===== src/rtl/mess_pkg.sv =====
// Shared definitions for the mess credit system: credit FSM state codes,
// action codes, request record layout and counter helpers.
package mess_pkg;

   localparam int CNT_W = 8;

   // Only the credit FSM states this front-end reacts to are named here.
   localparam logic [2:0] ST_IDLE   = 3'd0;
   localparam logic [2:0] ST_UPDATE = 3'd4;

   typedef enum logic [1:0] {
      ACT_MEAL  = 2'd0,
      ACT_SNACK = 2'd1,
      ACT_TOPUP = 2'd2,
      ACT_QUERY = 2'd3
   } action_e;

   typedef struct packed {
      logic    user;
      action_e action;
   } req_t;

   typedef enum logic [1:0] {
      D_IDLE,
      D_ISSUE,
      D_WAIT_START,
      D_WAIT_DONE
   } disp_state_e;

   function automatic logic [CNT_W-1:0] sat_inc(input logic [CNT_W-1:0] v);
      return (v == {CNT_W{1'b1}}) ? v : v + 1'b1;
   endfunction

endpackage


===== src/rtl/debounce_filter.sv =====
// Two-flop synchronizer plus stability counter; level_o follows the button only
// after DEBOUNCE_CYCLES identical samples. armed_o rises once a settled release is seen.
module debounce_filter #(
   parameter int DEBOUNCE_CYCLES = 16
) (
   input  logic clk,
   input  logic rst_n,
   input  logic btn_async_i,
   output logic level_o,
   output logic armed_o
);

   localparam int CW = (DEBOUNCE_CYCLES > 1) ? $clog2(DEBOUNCE_CYCLES) : 1;

   logic          sync1_q, sync2_q;
   logic          level_q, level_d;
   logic          armed_q, armed_d;
   logic [CW-1:0] cnt_q, cnt_d;

   // Synchronizer resets high so a button held through reset cannot arm the edge detector.
   always_ff @(posedge clk or negedge rst_n) begin
      if (!rst_n) begin
         sync1_q <= 1'b1;
         sync2_q <= 1'b1;
      end else begin
         sync1_q <= btn_async_i;
         sync2_q <= sync1_q;
      end
   end

   always_comb begin
      cnt_d   = cnt_q;
      level_d = level_q;
      armed_d = armed_q | (~level_q & ~sync2_q);
      if (sync2_q == level_q) begin
         cnt_d = '0;
      end else if (cnt_q == CW'(DEBOUNCE_CYCLES - 1)) begin
         level_d = sync2_q;
         cnt_d   = '0;
      end else begin
         cnt_d = cnt_q + 1'b1;
      end
   end

   always_ff @(posedge clk or negedge rst_n) begin
      if (!rst_n) begin
         level_q <= 1'b0;
         armed_q <= 1'b0;
         cnt_q   <= '0;
      end else begin
         level_q <= level_d;
         armed_q <= armed_d;
         cnt_q   <= cnt_d;
      end
   end

   assign level_o = level_q;
   assign armed_o = armed_q;

endmodule


===== src/rtl/meal_request_sequencer.sv =====
// Debounced meal button -> request FIFO -> one-at-a-time dispatch to the credit FSM.
// Requests wait in the FIFO while the FSM is busy; presses arriving when it is full are dropped.
module meal_request_sequencer
   import mess_pkg::*;
#(
   parameter int DEBOUNCE_CYCLES = 16,
   parameter int DEPTH           = 4,
   parameter int ACK_TIMEOUT     = 32
) (
   input  logic                     clk,
   input  logic                     rst_n,
   input  logic                     meal_btn,
   input  logic                     user_sw,
   input  logic [1:0]               action_sw,
   input  logic [2:0]               fsm_state,
   input  logic                     credit_ok,
   output logic                     meal_request,
   output logic                     user_select,
   output logic [1:0]               action_type,
   output logic [$clog2(DEPTH):0]   queue_count,
   output logic                     overflow,
   output logic                     timeout,
   output logic [CNT_W-1:0]         served_count,
   output logic [CNT_W-1:0]         reject_count
);

   localparam int PW = $clog2(DEPTH);
   localparam int QW = PW + 1;
   localparam int TW = (ACK_TIMEOUT > 1) ? $clog2(ACK_TIMEOUT) : 1;

   logic btn_level, btn_armed, level_prev_q;
   logic push, pop, do_push, full, empty;
   req_t push_req;

   debounce_filter #(.DEBOUNCE_CYCLES(DEBOUNCE_CYCLES)) u_debounce (
      .clk         (clk),
      .rst_n       (rst_n),
      .btn_async_i (meal_btn),
      .level_o     (btn_level),
      .armed_o     (btn_armed)
   );

   assign push     = btn_level & ~level_prev_q & btn_armed;
   assign push_req = '{user: user_sw, action: action_e'(action_sw)};

   req_t          mem_q [DEPTH];
   logic [PW-1:0] wr_ptr_q, rd_ptr_q;
   logic [QW-1:0] count_q, count_d;
   logic          overflow_q;

   assign full    = (count_q == QW'(DEPTH));
   assign empty   = (count_q == '0);
   // A full FIFO still accepts a push when the head leaves in the same cycle.
   assign do_push = push & (~full | pop);
   assign count_d = count_q + QW'(do_push) - QW'(pop);

   always_ff @(posedge clk) begin
      if (do_push) mem_q[wr_ptr_q] <= push_req;
   end

   always_ff @(posedge clk or negedge rst_n) begin
      if (!rst_n) begin
         level_prev_q <= 1'b0;
         wr_ptr_q     <= '0;
         rd_ptr_q     <= '0;
         count_q      <= '0;
         overflow_q   <= 1'b0;
      end else begin
         level_prev_q <= btn_level;
         if (do_push) wr_ptr_q <= wr_ptr_q + 1'b1;
         if (pop)     rd_ptr_q <= rd_ptr_q + 1'b1;
         count_q      <= count_d;
         overflow_q   <= push & full & ~pop;
      end
   end

   disp_state_e      state_q, state_d;
   logic [TW-1:0]    tmr_q, tmr_d;
   req_t             cur_q, cur_d;
   logic             counted_q, counted_d;
   logic             timeout_q, timeout_d;
   logic [CNT_W-1:0] served_q, served_d, reject_q, reject_d;

   always_comb begin
      state_d   = state_q;
      tmr_d     = tmr_q;
      cur_d     = cur_q;
      counted_d = counted_q;
      timeout_d = 1'b0;
      served_d  = served_q;
      reject_d  = reject_q;
      pop       = 1'b0;
      case (state_q)
         D_IDLE: begin
            if (!empty && fsm_state == ST_IDLE) begin
               pop     = 1'b1;
               cur_d   = mem_q[rd_ptr_q];
               state_d = D_ISSUE;
            end
         end
         D_ISSUE: begin
            tmr_d     = '0;
            counted_d = 1'b0;
            state_d   = D_WAIT_START;
         end
         D_WAIT_START: begin
            if (fsm_state != ST_IDLE) begin
               state_d = D_WAIT_DONE;
            end else if (tmr_q == TW'(ACK_TIMEOUT - 1)) begin
               timeout_d = 1'b1;
               state_d   = D_IDLE;
            end else begin
               tmr_d = tmr_q + 1'b1;
            end
         end
         D_WAIT_DONE: begin
            // Only the first UPDATE cycle of a transaction is tallied.
            if (fsm_state == ST_UPDATE && !counted_q) begin
               counted_d = 1'b1;
               if (credit_ok) served_d = sat_inc(served_q);
               else           reject_d = sat_inc(reject_q);
            end
            if (fsm_state == ST_IDLE) state_d = D_IDLE;
         end
         default: state_d = D_IDLE;
      endcase
   end

   always_ff @(posedge clk or negedge rst_n) begin
      if (!rst_n) begin
         state_q   <= D_IDLE;
         tmr_q     <= '0;
         cur_q     <= '0;
         counted_q <= 1'b0;
         timeout_q <= 1'b0;
         served_q  <= '0;
         reject_q  <= '0;
      end else begin
         state_q   <= state_d;
         tmr_q     <= tmr_d;
         cur_q     <= cur_d;
         counted_q <= counted_d;
         timeout_q <= timeout_d;
         served_q  <= served_d;
         reject_q  <= reject_d;
      end
   end

   assign meal_request = (state_q == D_ISSUE);
   assign user_select  = cur_q.user;
   assign action_type  = cur_q.action;
   assign queue_count  = count_q;
   assign overflow     = overflow_q;
   assign timeout      = timeout_q;
   assign served_count = served_q;
   assign reject_count = reject_q;

endmodule


===== config.mk =====
export PLATFORM = ihp-sg13g2
export DESIGN_NAME = meal_request_sequencer
export DESIGN_NICKNAME = d
export VERILOG_FILES = /design/src/rtl/mess_pkg.sv /design/src/rtl/debounce_filter.sv /design/src/rtl/meal_request_sequencer.sv
export SDC_FILE = /design/constraint.sdc
export NUM_CORES = 1
export LEC_CHECK = 0
export ABC_AREA = 1
export BUFFER_PORTS_ARGS = -buffer_cell sg13g2_buf_2
export CELL_PAD_IN_SITES_DETAIL_PLACEMENT = 0
export CELL_PAD_IN_SITES_GLOBAL_PLACEMENT = 2
export CORE_UTILIZATION = 41
export DETAILED_ROUTE_END_ITERATION = 16
export GPL_ROUTABILITY_DRIVEN = 0
export GPL_TIMING_DRIVEN = 1
export HOLD_SLACK_MARGIN = 0.1
export PLACE_DENSITY = 0.92
export SETUP_SLACK_MARGIN = 0.2
export SLEW_MARGIN = 20
export SYNTH_ARGS = -nofsm -noshare
export SYNTH_HDL_FRONTEND = slang
export SYNTH_SLANG_ARGS = --single-unit

===== constraint.sdc =====
create_clock -name clk -period 4.09 [get_ports clk]
set_clock_uncertainty 0.15 [all_clocks]
set_input_delay 0.818 -clock clk [delete_from_list [all_inputs] [get_ports clk]]
set_output_delay 0.818 -clock clk [all_outputs]
set_load 0.03 [all_outputs]

# Word level (Yosys, flattened, before mapping)
# Memories as Yosys holds them, arrays and structs flattened. A register that Yosys moved wholly into a read port is not among the register bits.
# Cells that the tools add are included.
dict set report totals {
  reg_bits 42
  mem_bits_rw 12
  inputBits 10
  wordCells 95
  mem_count 1
}
dict set report classes {
  addsub 8
  n_eq_ne 16
  muxes 19
  bitwise_logic 17
  reduce_logical 18
}
# memory depth word_bits rd rd_ports_with_merged_regs wr line_no
set mem_list {}
lappend mem_list {mem_q 4 3 1 1 1 meal_request_sequencer.sv:46} ;# req_t mem_q [DEPTH];
# operator count
set ops {}
lappend ops {{adder 8 x 1 -> 8 bit, second input constant} 2}
lappend ops {{== test 8 bit, second input constant} 2}
lappend ops {{2-to-1 mux 5 bit} 2}
lappend ops {{!= test 2 bit, second input constant} 5}
lappend ops {{case mux 5 bit (2 select lines)} 1}
lappend ops {{inverter 1 bit} 9}
lappend ops {{2-to-1 mux 1 bit} 8}
lappend ops {{2-to-1 mux 2 bit} 4}
lappend ops {{2-to-1 mux 4 bit} 2}
lappend ops {{case mux 2 bit (4 select lines)} 1}
lappend ops {{AND reduction 4 bit} 2}
lappend ops {{bitwise AND 1 bit} 6}
lappend ops {{== test 3 bit, second input constant} 2}
lappend ops {{zero test 3 bit} 2}
lappend ops {{AND reduction 2 bit} 3}
lappend ops {{AND reduction 3 bit} 2}
lappend ops {{adder 5 x 1 -> 5 bit, second input constant} 1}
lappend ops {{== test 5 bit, second input constant} 1}
lappend ops {{adder 2 x 1 -> 2 bit, second input constant} 2}
lappend ops {{adder 4 x 1 -> 4 bit, second input constant} 1}
lappend ops {{== test 2 bit, second input constant} 2}
lappend ops {{== test 4 bit, second input constant} 1}
lappend ops {{nonzero test 2 bit} 2}
lappend ops {{adder 3 x 1 -> 3 bit} 1}
lappend ops {{other kinds (10)} 14}

# Longest topological paths before layout
# Gate-level depths: netlist of run 1.
dict set report logic_depth {
  word_depth 9
  mapped_depth 11
  mapped_depth_nobuf 11
}

# By module
# From an unflattened synthesis of run 1, not the netlist that was laid out.
dict set report unflattened {
  hier_cells 273
  hier_area_um2 4688.4
}
# mod instances cells_each area_each_um2 seq_area_each_um2
set by_module_without_submodules {}
lappend by_module_without_submodules {meal_request_sequencer 1 242 4107.8 2400.5}
lappend by_module_without_submodules {debounce_filter 1 31 580.6 391.9}

# Worst setup path after synthesis of run 1
# OpenSTA, ideal clock, no wires.
dict set report synth_path {
  path_type {input to register}
  startpoint {in fsm_state[0]}
  endpoint {reg count_q[2] (netlist: queue_count[2])}
  setup_ns 0.118
  arrival_time_ns 1.645
  t_required_ns 3.822
  path_slack_ns 2.177
  cell_stages 9
  path_buffers 0
  cell_sequence {nor3_2 > nand3_1 > inv_4 > nand2_2 > xnor2_1 > nand2_1 > nand2_1 > nand2_1 > nand2_1}
}
dict set report synth_via {
  elab_chain_cells 8
}
# item line_no
set synth_lines {}
lappend synth_lines {{start, declared} meal_request_sequencer.sv:15} ;# input logic [2:0] fsm_state,
lappend synth_lines {{zero test 3 bit *} meal_request_sequencer.sv:95} ;# if (!empty && fsm_state == ST_IDLE) begin
lappend synth_lines {{logical AND 1 bit *} meal_request_sequencer.sv:95}
lappend synth_lines {{2-to-1 mux 1 bit *} meal_request_sequencer.sv:95}
lappend synth_lines {{2-to-1 mux 1 bit *} meal_request_sequencer.sv:93} ;# case (state_q)
lappend synth_lines {{bitwise OR 1 bit} meal_request_sequencer.sv:54} ;# assign do_push = push & (~full | pop);
lappend synth_lines {{bitwise AND 1 bit} meal_request_sequencer.sv:54}
lappend synth_lines {{adder 3 x 1 -> 3 bit} meal_request_sequencer.sv:55} ;# assign count_d = count_q + QW'(do_push) - QW'(pop);
lappend synth_lines {{subtractor 3 x 1 -> 3 bit *} meal_request_sequencer.sv:55}
lappend synth_lines {{net count_d[2]} meal_request_sequencer.sv:48} ;# logic [QW-1:0] count_q, count_d;
lappend synth_lines {{end signal, assigned} meal_request_sequencer.sv:72} ;# count_q <= count_d;
lappend synth_lines {{end, declared} meal_request_sequencer.sv:48}
# The timed path passes the listed nets; every way through them passes the cells marked *.
# A chain may end at the register's enable or synchronous reset.

# Final worst setup path of run 1
dict set report layout_path {
  startpoint {reg state_q[0]}
  endpoint {out meal_request}
}
dict set report layout_via {
  elab_chain_cells 1
}
# item line_no
set layout_lines {}
lappend layout_lines {{start, declared} meal_request_sequencer.sv:77} ;# disp_state_e state_q, state_d;
lappend layout_lines {{start signal, assigned} meal_request_sequencer.sv:139} ;# state_q <= state_d;
lappend layout_lines {{== test 2 x 1 -> 1 bit} meal_request_sequencer.sv:149} ;# assign meal_request = (state_q == D_ISSUE);
lappend layout_lines {{end, declared} meal_request_sequencer.sv:17} ;# output logic meal_request,
# No other way between the ends.

==> impl_metrics.env, run 1 <==
export IMPL_period_needed_ps=1970
export IMPL_area_growth_pct=19.3
export IMPL_io_pins=35
export IMPL_vdd_drop_max_uv=4550
export IMPL_tightest_slew_ps=294
export IMPL_drc=0
export IMPL_grt_max_degree=17
export IMPL_dr_wl_metal3_um=3100
export IMPL_p_int_w=0.00125
export IMPL_grt_usage_pct=5.33
export IMPL_antenna_found_initial=0
export IMPL_numClockSinks=57
export IMPL_yosys_warnings=1
export IMPL_period_share_pct=48.1
export IMPL_r2r_start="state_q[1]"
export IMPL_ant_nets=0
export IMPL_diodes=0
export IMPL_path_buf_inv=2
export IMPL_final_hold_violation_count=0
export IMPL_nWellTaps=0
export IMPL_vias=1856
export IMPL_start_util_pct=42.7
export IMPL_wire_per_inst_um=20.9
export IMPL_routed_top_layer="Metal4"
export IMPL_slowest_stage="dfrbpq_1"
export IMPL_synthCells=263
export IMPL_rows=27
export IMPL_cts_root_buffer="buf_4"
export IMPL_drt_iter0_drc=58
export IMPL_synth_avg_cell_area_um2=17.4
export IMPL_r2r_end="queue_count[2]"
export IMPL_r2r_slack_ps=2630
export IMPL_grt_pass1_vias=1993
export IMPL_core_area_um2=10700
export IMPL_wl_um=7090
export IMPL_tns_ps=0
export IMPL_violations="max-fanout violations"
export IMPL_dp_hpwl_um=5360
export IMPL_drv_fanout=1
export IMPL_numCtsBuffers=17
export IMPL_synthTopCellsByArea="dfrbpq_1 (61%), nand2_1 (6.8%), o21ai_1 (5.4%)"
export IMPL_layout_drive_gt1_share_pct=17.4
export IMPL_worstPathArrival_ps=1000
export IMPL_n_fill_cell=619
export IMPL_pwr_share_seq_pct=55.9
export IMPL_io_buffers=34
export IMPL_cts_repair_resized=0
export IMPL_rsz0062_at_grt="false"
export IMPL_regArea_um2=2790
export IMPL_synth_seq_cells=57
export IMPL_power_frac_comb_pct=15.5
export IMPL_maxSlewViolCount=0
export IMPL_ys_seq_area_share_pct=61.0
export IMPL_drt_vias_per_instance=5.46
export IMPL_cp_max_fo=6
export IMPL_swShare_pct=22.4
export IMPL_insertion_delay_ps=320
export IMPL_die_h_um=141
export IMPL_postCtsSetupRepairBufs=0
export IMPL_dieWidth_um=141
export IMPL_grt_pass1_wl_um=11600
export IMPL_path_clk_slew_ps=30
export IMPL_synth_top_area_share_pct=61.0
export IMPL_clock_fmax_ghz=0.508
export IMPL_end_kind="primary output"
export IMPL_clk_path_buf_depth=2
export IMPL_wl_metal4_um=49
export IMPL_layout_nets=345
export IMPL_cts_tree="done"
export IMPL_status="complete, but fails checks"
export IMPL_cts_max_level=4
export IMPL_power_w=0.00161
export IMPL_critical_path_class="reg -> out"
export IMPL_slew_headroom_pct=88.3
export IMPL_r2r_cells=9
export IMPL_p_leak_nw=357
export IMPL_die_area_um2=19800
export IMPL_drt_first_pass_iters=4
export IMPL_hp_start="u_debounce.level_o"
export IMPL_drv_cap=0
export IMPL_max_stage_delay_ps=230
export IMPL_grt_overflow_total=0
export IMPL_cpLargestDelayFamily="buffers and inverters"
export IMPL_multi_input_area_um2=1570
export IMPL_min_path_cells=0
export IMPL_p_sw_w=0.000360
export IMPL_setup_viol=0
export IMPL_cp_start_kind="flop"
export IMPL_path_cells="inv_1 > nor2_1 > buf_2"
export IMPL_holdPathEnd="level_prev_q"
export IMPL_holdBufCountCts=1
export IMPL_cp_required_ps=3120
export IMPL_power_density_nw_per_um2=294
export IMPL_wl_metal2_um=3940
export IMPL_worstHoldPathType="reg -> reg"
export IMPL_netlist_area_um2=4580
export IMPL_clockPowerShare_pct=28.6
export IMPL_ys_types=23
export IMPL_synth_top_area_cell="dfrbpq_1"
-- worst max-delay path by stage --
| stage | from | end | slack (ps) | cells past startpoint |
|---|---|---|---|---|
| 2_1_floorplan | fsm_state[0] | queue_count[2] | 2180 | 9 |
| 3_3_place_gp | fsm_state[0] | queue_count[2] | 1980 | 10 |
| 3_5_place_dp | fsm_state[0] | mem_q[1][0] | 1940 | 7 |
| 4_1_cts | state_q[0] | meal_request | 2090 | 3 |
| 5_1_grt | state_q[0] | meal_request | 2020 | 3 |
| 6_report | state_q[0] | meal_request | 2120 | 3 |
-- power groups by stage --
| stage | combinational, W | sequential [W] | clock (W) |
|---|---|---|---|
| 5_1_grt | 0.000278 | 0.000907 | 0.000495 |
| 2_1_floorplan | 0.000136 | 0.000933 | 0 |
| 6_report | 0.000250 | 0.000899 | 0.000459 |
| 3_5_place_dp | 0.000251 | 0.000907 | 0 |
| 4_1_cts | 0.000253 | 0.000901 | 0.000469 |
| 3_3_place_gp | 0.000248 | 0.000907 | 0 |
-- layout make-up --
| type | count | area share (%) |
|---|---|---|
| clock buffer | 17 | 7.17 |
| clock inverter | 7 | 0.697 |
| inverter | 37 | 3.79 |
| multi-input combinational | 168 | 28.8 |
| sequential | 57 | 51.1 |
| tie | 12 | 1.59 |
| timing repair buffer | 42 | 6.87 |
-- metrics by stage --
step | instance area (µm²) | util (%) | std cells | setup slack [ps] | hold WS, ps
after floorplan | 4660 | - | 274 | 2180 | 33.6
after global placement | 5020 | 46.8 | 315 | 1980 | 35.8
after detailed placement | 5020 | 46.8 | 315 | 1940 | 35.6
after CTS | 5460 | 50.9 | 340 | 2090 | 110
after global routing | 5460 | 50.9 | 340 | 2020 | 130
final | 5460 | 50.9 | 340 | 2120 | 108
-- logic make-up after synthesis --
group	after synthesis	share of synthesized area (%)
buf+inv	37	4.52
flops	57	61.0
mux	3	1.19
compound gates	49	10.3
other cells	1	0.159
simple gates	98	17.1
xor+xnor	18	5.71
-- cell usage after synthesis --
master    count
nand4_1       2
o21ai_1      27
dfrbpq_1     57
a21o_1        3
inv_1        36
xnor2_1      14
tiehi         1
nand3b_1      1
a221oi_1      1
and2_2        1
inv_4         1
nand2_2       3
a21oi_2       2
a21oi_1      16
xor2_1        4
nor3_1        6
nand2_1      43
nand3_1       6
mux2_1        3
nor2_1       27
nand2b_1      2
nor2b_1       6
nor3_2        1
-- routing by layer --
layer   vias to the layer above  global-route usage [%]
Metal5                        -                       0
Metal4                        0                       0
Metal3                       11                    8.55
Metal1                     1026                       -
Metal2                      819                    13.3
-- cell usage in the layout, fill, tap and decap left out --
| cell type | n |
|---|---|
| inv_1 | 43 |
| nor2b_1 | 6 |
| nor3_1 | 6 |
| nand4_1 | 2 |
| nand2b_1 | 2 |
| nor2_1 | 27 |
| nand2_1 | 43 |
| mux2_1 | 3 |
| buf_8 | 16 |
| dlygate4sd3_1 | 1 |
| nand2_2 | 3 |
| and2_2 | 1 |
| inv_4 | 1 |
| buf_2 | 34 |
| a21o_1 | 3 |
| o21ai_1 | 27 |
| buf_4 | 1 |
| nor3_2 | 1 |
| xnor2_1 | 14 |
| xor2_1 | 4 |
| a21oi_2 | 2 |
| buf_1 | 7 |
| tiehi | 12 |
| dfrbpq_1 | 57 |
| a21oi_1 | 16 |
| nand3_1 | 6 |
| a221oi_1 | 1 |
| nand3b_1 | 1 |
-- state kept, by name, indices dropped and copies added, names as in the netlist, 2 cells and up --
name              cells
mem_q                12
reject_count          8
served_count          8
tmr_q                 5
u_debounce.cnt_q      4
queue_count           3
action_type           2
rd_ptr_q              2
state_q               2
wr_ptr_q              2
Note: power is estimated with default switching activity, not from simulation.
==> run 2: changes to the inputs <==
CORE_UTILIZATION = 35   (was 41)
PLACE_DENSITY = 0.84   (was 0.92)
clock period = 1.8 ns   (was 4.09 ns; I/O delays follow)
==> run 2 against run 1 <==
  * The flow still finishes with violations (max-fanout violations)
  * Clock power grew 130%
  * Design area is 1.3% higher
  * Final cell count increased by 1.5%
  * Global-route usage is 0.63 points lower
  * Setup slack worse by 1700 ps
  * Sequential power rose by 130%
  * Power up 130%
  * Critical path depth unchanged
  * Register-to-register slack lost 2200 ps
  * Critical path type unchanged
  * Critical endpoint unchanged
  * Highest routed layer unchanged
==> impl_metrics.env, run 2 (same netlist as run 1, synthesis figures left out) <==
export IMPL_status="complete, but fails checks"
export IMPL_violations="max-fanout violations"
export IMPL_p_leak_nw=460
export IMPL_drt_first_pass_iters=4
export IMPL_period_needed_ps=1420
export IMPL_setup_viol=0
export IMPL_period_share_pct=78.9
export IMPL_antenna_found_initial=0
export IMPL_cts_root_buffer="buf_4"
export IMPL_postCtsSetupRepairBufs=0
export IMPL_cts_tree="done"
export IMPL_grt_overflow_total=0
export IMPL_die_area_um2=22300
export IMPL_vdd_drop_max_uv=14700
export IMPL_core_area_um2=12500
export IMPL_numCtsBuffers=17
export IMPL_wire_per_inst_um=20.2
export IMPL_final_hold_violation_count=0
export IMPL_area_growth_pct=20.9
export IMPL_clock_fmax_ghz=0.704
export IMPL_worstPathArrival_ps=910
export IMPL_cp_required_ps=1290
export IMPL_fin_util_pct=44.4
export IMPL_tns_ps=0
export IMPL_final_common_cell="dfrbpq_1"
export IMPL_grt_max_degree=17
export IMPL_power_density_nw_per_um2=662
export IMPL_tightest_slew_ps=228
export IMPL_drt_vias_per_instance=5.44
export IMPL_die_h_um=149
export IMPL_final_cells=345
export IMPL_power_w=0.00367
export IMPL_largest_reg_flops=12
export IMPL_cts_max_level=4
export IMPL_drv_cap=0
export IMPL_clk_path_buf_depth=2
export IMPL_vias=1876
export IMPL_start_util_pct=36.7
export IMPL_critical_path_class="reg -> out"
export IMPL_cp_max_fo=6
export IMPL_path_clk_slew_ps=30
export IMPL_ant_nets=0
export IMPL_dieWidth_um=149
export IMPL_insertion_delay_ps=330
export IMPL_worstHoldPathType="in -> reg"
export IMPL_slew_headroom_pct=90.9
export IMPL_io_buffers=34
export IMPL_regArea_um2=2790
export IMPL_grt_usage_pct=4.70
export IMPL_diodes=0
export IMPL_rsz0062_at_grt="true"
export IMPL_end_kind="primary output"
export IMPL_layout_common_cells="dfrbpq_1 (57), inv_1 (43), nand2_1 (43), buf_2 (37), o21ai_1 (27)"
export IMPL_dp_cells=318
export IMPL_rows=29
export IMPL_layout_nets=350
export IMPL_multi_input_area_um2=1580
export IMPL_dp_hpwl_um=5180
export IMPL_grt_pass1_wl_um=11400
export IMPL_largest_register="mem_q"
export IMPL_nWellTaps=0
export IMPL_maxSlewViolCount=0
export IMPL_grt_pass1_vias=2005
export IMPL_io_pins=35
export IMPL_cp_start_kind="flop"
export IMPL_n_fill_cell=768
export IMPL_drc=0
export IMPL_drt_iter0_drc=128
export IMPL_wl_um=6970
export IMPL_layout_drive_gt1_share_pct=18.8
export IMPL_numClockSinks=57
export IMPL_drv_fanout=1
[run 2: layer usage]
layer | wire, µm | vias to the layer above | track usage [%]
Metal1 | - | 1044 | -
Metal4 | 24 | 0 | 0
Metal5 | 0 | - | 0
Metal2 | 3870 | 827 | 11.6
Metal3 | 3080 | 5 | 7.59
[run 2: final cells by class]
type                       count  area share [%]
multi-input combinational    168            28.6
clock inverter                 7           0.689
clock buffer                  17            7.08
timing repair buffer          47            7.87
sequential                    57            50.5
inverter                      37            3.74
tie                           12            1.57
[run 2: final timing paths]
check / to / cells past startpoint / slack, ps / startpoint
setup / recovery: meal_request / 3 / 380 / state_q[0]
hold / removal: counted_q / 3 / 110 / fsm_state[2]
setup reg to reg: mem_q[2][0] / 5 / 400 / state_q[1]
hold reg to reg: level_prev_q / 0 / 110 / u_debounce.level_o
max in group asynchronous: served_count[2] / 4 / 590 / rst_n
min in group asynchronous: tmr_q[3] / 2 / 470 / rst_n
[run 2: what timing repair did]
item / in CTS / in global routing
resized for setup: 0 / 3
hold endpoints to repair: 2 / 4
setup endpoints to repair: 0 / 6
hold buffers: 2 / 1
[run 2: per-stage QoR]
step           cell area, µm²  hold slack, ps  setup WS, ps
4_1_cts                  5510             101           253
2_1_floorplan            4660            33.6           345
6_report                 5530             108           379
5_1_grt                  5530             119           199
3_5_place_dp             5040            36.1           200
3_3_place_gp             5040            34.7           193
[run 2: critical path, cell delays in order (launching register included)]
cell and delay, ps:
dfrbpq_1 220, inv_1 70, nor2_2 130, buf_2 160
[run 2: report_power, final]
part	total (W)	internal, W	switching (W)
Sequential	0.00204	0.00194	0.0000973
Combinational	0.000569	0.000217	0.000352
Clock	0.00106	0.000680	0.000375
